<file path="src/rtl/shift_add_multiplier.sv">
// shift_add_multiplier: sequential unsigned shift-and-add multiplier.
// Operands load over DataIn with per-register load enables; a start pulse
// launches one multiply that retires one multiplier bit per clock. The
// 2N-bit Product is registered and flagged by a one-cycle result_valid.
// Optional feature macro: MULT_EARLY_EXIT_EN (finish as soon as the
// remaining multiplier bits are all zero).
module shift_add_multiplier #(
  parameter int N = 4
) (
  input  logic           clk,
  input  logic           reset,
  input  logic [N-1:0]   DataIn,
  input  logic           ld_M,
  input  logic           ld_Q,
  input  logic           start,
  output logic           busy,
  output logic           result_valid,
  output logic [2*N-1:0] Product
);

  localparam int CW = $clog2(N);
  localparam logic [CW-1:0] LAST_CNT = CW'(N - 1);

  localparam logic [0:0] IDLE = 1'b0;
  localparam logic [0:0] RUN  = 1'b1;

  logic [0:0]     state;
  logic [N-1:0]   M;
  logic [N-1:0]   Qop;
  logic [N:0]     A;
  logic [N-1:0]   Q;
  logic [CW-1:0]  cnt;

  logic [N-1:0]   addend;
  logic [N:0]     sum;
  logic [2*N-1:0] shifted;
  logic           last;
  logic           done_early;
  logic [2*N-1:0] early_prod;

  // One iteration: conditional add of M, then the {sum,Q} right shift.
  // A[N] is always 0 entering an iteration, so adding full A equals adding A[N-1:0].
  always_comb begin
    addend  = Q[0] ? M : '0;
    sum     = A + {1'b0, addend};
    shifted = {sum, Q[N-1:1]};
    last    = (cnt == LAST_CNT);
  end

`ifdef MULT_EARLY_EXIT_EN
  localparam logic [CW:0] N_W = (CW+1)'(N);
  logic [N-1:0] pend_mask;
  logic [CW:0]  shamt;

  // Detect that every unprocessed multiplier bit is zero and pre-compute
  // the remaining shifts so the final value matches a full-length run.
  always_comb begin
    pend_mask  = {N{1'b1}} >> cnt;
    done_early = ((Q & pend_mask) == '0);
    shamt      = N_W - {1'b0, cnt};
    early_prod = {A[N-1:0], Q} >> shamt;
  end
`else
  // Early exit disabled: every multiply runs exactly N iterations.
  always_comb begin
    done_early = 1'b0;
    early_prod = '0;
  end
`endif

  // Control FSM, operand registers and datapath state.
  always_ff @(posedge clk or negedge reset) begin
    if (!reset) begin
      state        <= IDLE;
      busy         <= 1'b0;
      result_valid <= 1'b0;
      Product      <= '0;
      M            <= '0;
      Qop          <= '0;
      A            <= '0;
      Q            <= '0;
      cnt          <= '0;
    end else begin
      result_valid <= 1'b0;
      case (state)
        IDLE: begin
          if (start) begin
            A     <= '0;
            Q     <= Qop;
            cnt   <= '0;
            busy  <= 1'b1;
            state <= RUN;
          end else begin
            if (ld_M) M   <= DataIn;
            if (ld_Q) Qop <= DataIn;
          end
        end
        RUN: begin
          if (done_early) begin
            Product      <= early_prod;
            result_valid <= 1'b1;
            busy         <= 1'b0;
            state        <= IDLE;
          end else begin
            A   <= {1'b0, sum[N:1]};
            Q   <= {sum[0], Q[N-1:1]};
            cnt <= cnt + 1'b1;
            if (last) begin
              Product      <= shifted;
              result_valid <= 1'b1;
              busy         <= 1'b0;
              state        <= IDLE;
            end
          end
        end
        default: begin
          busy  <= 1'b0;
          state <= IDLE;
        end
      endcase
    end
  end

endmodule

</file>
<file path="config.mk">
export PLATFORM = asap7
export DESIGN_NAME = shift_add_multiplier
export DESIGN_NICKNAME = d
export VERILOG_FILES = /design/src/rtl/shift_add_multiplier.sv
export SDC_FILE = /design/constraint.sdc
export NUM_CORES = 1
export LEC_CHECK = 0
export ABC_AREA = 1
export BUFFER_PORTS_ARGS = -buffer_cell BUFx2_ASAP7_75t_R
export CORE_MARGIN = 1
export CORE_UTILIZATION = 29
export CORNER = BC
export CTS_BUF_LIST = BUFx2_ASAP7_75t_R
export CTS_CLUSTER_DIAMETER = 25
export DETAILED_ROUTE_END_ITERATION = 8
export SLEW_MARGIN = 0
export SYNTH_ARGS = -nofsm -noshare
export SYNTH_HDL_FRONTEND = slang
export SYNTH_SLANG_ARGS = --single-unit
</file>
<file path="constraint.sdc">
# times in ps, capacitances in fF
create_clock -name clk -period 240 [get_ports clk]
set_clock_uncertainty 20 [all_clocks]
set_input_delay 12 -clock clk [delete_from_list [all_inputs] [get_ports clk]]
set_output_delay 12 -clock clk [all_outputs]
set_load 2 [all_outputs]
</file>
==> results.md, run 1 <==
* Reg2reg setup slack at 19 ps
* CTS Buffer Depth at 2
* Dpl cell area at 25.27 sq um
* Combinational fraction of design power at 0.471
* Sw frac at 0.3901
* Outcome: finished, final reports clean
* Largest stage delay, worst path at ~61 ps
* M4 routed wirelength at 30 um
* Clock slew at reported path FFs at between 15 and 20 ps
* Synth-to-layout area growth at 28.02%
* Psw at approximately 330 uW
* Arrival time worst endpoint at about 220 ps
* Most instantiated library cell after synthesis: DFFASRHQNx1
* Nets at between 200 and 250
* Leak at between 0.01 and 0.015 uW
* Measured slew at the worst slew-check pin at around 94 ps
* Core Rows at 31
* Layout cell share with drive strength beyond 1 at 0.3131
* Inserted Clock Buffers at 5
* Vias/cell at around 4.8
* WP data required at 243 ps
* HP Class: primary input to async pin
* Core area at approximately 70 sq um
* Final setup fails at 0
* Cell Area, Synth at between 20 and 25 sq um
* Crit path depth at 5
* Final hold vios at 0
* M3 Routed Length at between 150 and 200 um
* Area leader, netlist: DFFASRHQNx1
* Maximum fanout along the worst path at 15
* FMAX at about 4500 MHz
* Top Family by Delay on Critical Path: flip-flops
* Wire length on M2 at 156 um
* Via Count at approximately 1300
* #FFs+latches synth at 29
* Initial Utilization at 0.2995
* Startpoint types: flip-flop
* CTS sink cnt at 29
* Top-area cell type share of the netlist area at 0.5140
* Synth warn at 1
* Ys flop type: DFFASRHQNx1
* DRT iter0 DRCs at 22
* Die Ht at between 10 and 15 um
* Final instance area at 27.38 sq um
* Post-CTS Setup Bufs at 0
* First-pass GRT wire length at ~600 um
* Total track usage at 0.04290
* CP bufs+invs at 2
* Slowest-stage cell, CP: DFFASRHQNx1
* Pin count of the biggest net entering global routing at 30
* Sequential share of power at 0.406
* Diode count at 0
* Mapped Cells at 142
* Grt ovf at 0
* VDD IR-drop max at between 4000 and 5000 uV
* Buffers on Ports at 18
* Pre-antenna DRT Iters at 2
* Root Buffer: BUFx2
* Ranking of synthesized cells by area: DFFASRHQNx1 (51%), AO21x1 (7.0%), INVx1 (5.3%), NOR2x1 (4.9%), NAND2x1 (3.7%)
* Number of fill cells at between 300 and 400
* Slew margin rel. at 0.7075
* Count of cell types in the netlist at 29
* Synth cell count leaders: DFFASRHQNx1 (29), INVx1 (26), AO21x1 (17)
* Final WL at about 350 um
* Placer Congestion at 0.5154
* Die Span X at 10.59 um
* Vias in the first global route at approximately 1300
* Wire length per cell at between 1 and 1.5 um
* Setup TNS at 0 ps
* H-tree Lvls at 2
* Fraction of registers with async set/reset at 1.000
* Final Hold Slack at approximately 1.5 ps
* Total I/O pin count at 19
* TritonCTS clock tree: built
* Crit end category: flip-flop
* Clock network power share at 0.123
* Worst reg-to-reg path cell count at 5
* Post-synthesis sequential area ratio at 0.5140
* Internal cell power at slightly above 500 uW
* Final Max Tran Viols at 0
* Drt drc at 0
* R2r endpoint: M[2]$_DFFE_PN0P_
* Crit Path Class: flip-flop to flip-flop
* Die area at approximately 110 sq um
* Period utilization at 0.9188
* Crit path cell chain: INVx2 -> NOR2x2 -> NAND2x2 -> OA21x2 -> BUFx2
* DP HPWL at 262.2 um
* Pwr dens at 30540 nW/um^2
* Period minus WS final at 220.5 ps
* RSZ-0062 raised after global routing: false
* Skew-Pair Late Insertion Delay at between 30 and 40 ps
* MaxCap Viol Count at 0
* Routed Antenna Nets at 0
* Avg Inst Size Synth at 0.1506 sq um
* Worst r2r src: state$_DFF_PN0_
## routing by layer
metal,vias to the layer above,global-route usage,part of all wire
M5,0,0.01284,0.017
M4,10,0.02504,0.086
M2,736,0.1028,0.45
M7,-,0,0
M1,553,-,-
M3,38,0.07177,0.45
M6,0,0,0
## stage by stage
| step | worst slack, ps | util | cells | power [uW] |
|---|---|---|---|---|
| finish | 19.48 | 0.3834 | 276 | 836.1 |
| global placement | 35.37 | 0.3538 | 247 | 719.3 |
| global route | 11.22 | 0.3834 | 276 | 872.2 |
| detailed placement | 35.63 | 0.3538 | 247 | 723.0 |
| CTS | 20.71 | 0.3834 | 276 | 841.8 |
| floorplan | 41.88 | - | 170 | 674.6 |
## power groups by stage
| stage | Sequential, uW | Combinational, uW | Clock (uW) |
|---|---|---|---|
| finish | 340 | 394 | 103 |
| global route | 345 | 417 | 110 |
| CTS | 341 | 397 | 104 |
| detailed placement | 346 | 377 | 0 |
| global placement | 345 | 374 | 0 |
| floorplan | 340 | 335 | 0 |
## tightest hold or removal path, cell delays in order
cell	delay, ps
BUFx2	10
BUFx2	11
BUFx2	11
BUFx2	41
## cell families (layout without fill, tap and decap cells)
logic type	after synthesis	after routing	share of synthesized area
buf+inv	33	77	0.09134
simple gates	40	40	0.1868
fa+ha+maj	1	1	0.009543
other cells	1	29	0.002045
flops	29	29	0.5140
compound gates	35	35	0.1725
xor+xnor	3	3	0.02386
## flip-flops by register name, summed over array words and instances (netlist names)
signal        count
A                 4
M                 4
Product           8
Q                 4
Qop               4
busy              1
cnt               2
result_valid      1
state             1
## worst max path at each step
stage                     startpoint                      to  slack, ps
floorplan           Q[0]$_DFFE_PN0P_  Product[4]$_DFFE_PN0P_         42
global placement     state$_DFF_PN0_        M[0]$_DFFE_PN0P_         35
detailed placement   state$_DFF_PN0_        M[0]$_DFFE_PN0P_         36
CTS                  state$_DFF_PN0_        M[0]$_DFFE_PN0P_         21
global route         state$_DFF_PN0_        M[0]$_DFFE_PN0P_         11
finish               state$_DFF_PN0_        M[2]$_DFFE_PN0P_         19
## cell type report
class / instances / area (sq um) / share of cell area
tie: 29 / 1.268 / 0.04633
multi-input combinational: 79 / 8.398 / 0.3067
sequential: 29 / 10.99 / 0.4015
clock buffer: 8 / 0.5832 / 0.02130
inverter: 29 / 1.400 / 0.05112
tap: 62 / 1.808 / 0.06603
timing repair buffer: 40 / 2.931 / 0.1070
## layout by cell type (no fill, tap or decap)
| cell | instances |
|---|---|
| OAI22x1 | 1 |
| TIEHIx1 | 29 |
| NAND2x2 | 3 |
| AND2x2 | 3 |
| AND2x4 | 1 |
| OAI21x1 | 5 |
| AO32x1 | 1 |
| OR3x2 | 1 |
| OA21x2 | 3 |
| NOR2x1 | 12 |
| AO21x1 | 17 |
| AND3x1 | 7 |
| NAND2x1 | 9 |
| AO22x2 | 1 |
| NAND3x1 | 1 |
| AO221x1 | 1 |
| INVx5 | 2 |
| XOR2x2 | 1 |
| XOR2x1 | 2 |
| FAx1 | 1 |
| BUFx2 | 47 |
| DFFASRHQNx1 | 29 |
| BUFx3 | 1 |
| AOI21x1 | 2 |
| INVx1 | 26 |
| AO22x1 | 4 |
| INVx2 | 1 |
| NOR2x2 | 3 |
## what timing repair did
| item | CTS | global route |
|---|---|---|
| hold endpoints to repair | 46 | 0 |
| gates resized for setup | 0 | 0 |
| hold buffers | 21 | 0 |
No activity file was read; power rests on OpenSTA's default activity.
==> run 2, diff against run 1 <==
--- a/config.mk
+++ b/config.mk
@@ -13,6 +13,7 @@
 export CTS_BUF_LIST = BUFx2_ASAP7_75t_R
 export CTS_CLUSTER_DIAMETER = 25
 export DETAILED_ROUTE_END_ITERATION = 8
+export SETUP_SLACK_MARGIN = 30.0
 export SLEW_MARGIN = 0
 export SYNTH_ARGS = -nofsm -noshare
 export SYNTH_HDL_FRONTEND = slang
==> results.md, run 2 (synthesized netlist as in run 1, its figures left out) <==
* Outcome: finished, final reports clean
* CTS Buffer Depth at 2 (unchanged)
* Pre-antenna DRT Iters at 2 (unchanged)
* Final WL at 349 um (-0.29%)
* RSZ-0062 raised after global routing: false
* Die Ht at 10.59 um (unchanged)
* Most flops, register: Product
* Total track usage at 0.04239 (-0.0005138)
* Buffers on Ports at 18 (unchanged)
* Commonest non-fill, non-tap cells in the layout: BUFx2 (46), DFFASRHQNx1 (29), TIEHIx1 (29), INVx1 (26), AO21x1 (17)
* Layout cell share with drive strength beyond 1 at 0.3194 (+0.006360)
* Non-Filler Instances at 278 (+0.72%)
* MaxCap Viol Count at 0 (unchanged)
* M3 Routed Length at 156 um (-0.64%)
* CTS sink cnt at 29 (unchanged)
* Root Buffer: BUFx2
* Maximum fanout along the worst path at 15 (unchanged)
* Clock slew at reported path FFs at 18 ps (about the same)
* Diode count at 0 (unchanged)
* Most common cell after layout, fill and taps aside: BUFx2
* Final hold vios at 0 (unchanged)
* Largest register FFs at 8 (unchanged)
* Pwr dens at 30270 nW/um^2 (-0.88%)
* Startpoint types: flip-flop
* Crit end category: flip-flop
* Min-Delay Path Depth at 4
* Skew-Pair Late Insertion Delay at 36 ps (about the same)
* R2r endpoint: M[0]$_DFFE_PN0P_
* Core area at 71.41 sq um (unchanged)
* Wire length per cell at 1.255 um (-1.0%)
* M4 routed wirelength at 33 um (+10%)
* Die area at 112.1 sq um (unchanged)
* Finished Core Util at 0.3861 (+0.002654)
* Routed Antenna Nets at 0 (unchanged)
* Worst reg-to-reg path cell count at 4 (-1)
* Initial Utilization at 0.2995 (unchanged)
* Total I/O pin count at 19 (unchanged)
* First-pass GRT wire length at 594 um (-1.7%)
* WHS Endpoint: state$_DFF_PN0_
* Vias in the first global route at 1279 (+0.47%)
* Leak at 0.01194 uW (+1.1%)
* Inserted Clock Buffers at 5 (unchanged)
* Slew margin rel. at 0.7029 (-0.004646)
* VDD IR-drop max at 4764 uV (+0.10%)
* Die Span X at 10.59 um (unchanged)
* Final setup fails at 0 (unchanged)
* Grt ovf at 0 (unchanged)
* Setup TNS at 0 ps (unchanged)
* FMAX at 5025 MHz (+11%)
* Drt drc at 0 (unchanged)
* Synth-to-layout area growth at 28.90%
* Nets at 225 (+0.90%)
* HP Start: start
* Period minus WS final at 199.0 ps (-21.52 ps)
* Wire length on M2 at 152 um (-2.6%)
* Reg2reg setup slack at 41 ps (+22 ps)
* Crit Path Class: flip-flop to flip-flop
* HP Class: primary input to flip-flop
* Final Max Tran Viols at 0 (unchanged)
* Cell total after placement at 247 (unchanged)
* TritonCTS clock tree: built
* WP data required at 243 ps (about the same)
* Core Rows at 31 (unchanged)
* DP HPWL at 262.2 um (unchanged)
* H-tree Lvls at 2 (unchanged)
* Measured slew at the worst slew-check pin at 95.08 ps (+1.487 ps)
* Placer Congestion at 0.5154 (unchanged)
* Post-CTS Resized at 0 (unchanged)
* Worst r2r src: state$_DFF_PN0_
* Via Count at 1342 (+0.37%)
* Arrival time worst endpoint at 202 ps (-22 ps)
* Vias/cell at 4.827 (-0.35%)
* Period utilization at 0.8291 (-0.08968)
* Pin count of the biggest net entering global routing at 30 (unchanged)
* DRT iter0 DRCs at 23 (+4.5%)
run 2: changes by cell type in the layout (fill, tap and decap cells not counted):
cell / delta
BUFx2: -1
BUFx3: +3
run 2: layout make-up:
type,count,area (sq um)
clock buffers,8,0.5832
multi-input cells,79,8.398
repair buffers,42,3.120
inverters,29,1.400
tie cells,29,1.268
fillers,367,43.84
flip-flops and latches,29,10.99
well taps,62,1.808
run 2: where the power goes:
part	internal [uW]	switching, uW
clock	43.7	58.6
combinational	181	213
sequential	285	53.3
total	510	325
run 2: metal layers:
metal,GRT usage,vias up,part of all wire
M1,-,557,-
M2,0.1002,731,0.44
M3,0.07149,44,0.45
M4,0.02540,10,0.095
M5,0.01284,0,0.017
M6,0,0,0
M7,0,-,0
run 2: through the flow:
stage | setup slack [ps] | cell area, sq um | hold WS [ps] | total power, uW
2_1_floorplan | 41.88 | 22.61 | -24.90 | 674.6
3_3_place_gp | 35.37 | 25.27 | 9.724 | 719.3
3_5_place_dp | 35.63 | 25.27 | 9.665 | 723.0
4_1_cts | 32.62 | 27.31 | 1.135 | 829.6
5_1_grt | 33.10 | 27.57 | 0.4767 | 870.4
6_report | 41.00 | 27.57 | 1.188 | 834.5
run 2: critical path, stage by stage (launching register included):
cell         delay, ps
DFFASRHQNx1         56
INVx2               28
NOR2x2              33
NAND2x2             27
OA21x2              21
run 2: how the worst max path moves through the flow:
| stage | start | to | slack [ps] | depth (start not counted) |
|---|---|---|---|---|
| floorplan | Q[0]$_DFFE_PN0P_ | Product[4]$_DFFE_PN0P_ | 42 | 7 |
| global placement | state$_DFF_PN0_ | M[0]$_DFFE_PN0P_ | 35 | 5 |
| detailed placement | state$_DFF_PN0_ | M[0]$_DFFE_PN0P_ | 36 | 4 |
| CTS | state$_DFF_PN0_ | M[0]$_DFFE_PN0P_ | 33 | 4 |
| global route | state$_DFF_PN0_ | M[0]$_DFFE_PN0P_ | 33 | 4 |
| finish | state$_DFF_PN0_ | M[0]$_DFFE_PN0P_ | 41 | 4 |
run 2: timing repair:
action                                  CTS  global route
endpoints found under the setup margin    0             8
hold endpoints to repair                 46             0
hold buffers                             20             0
setup buffers                             0             3
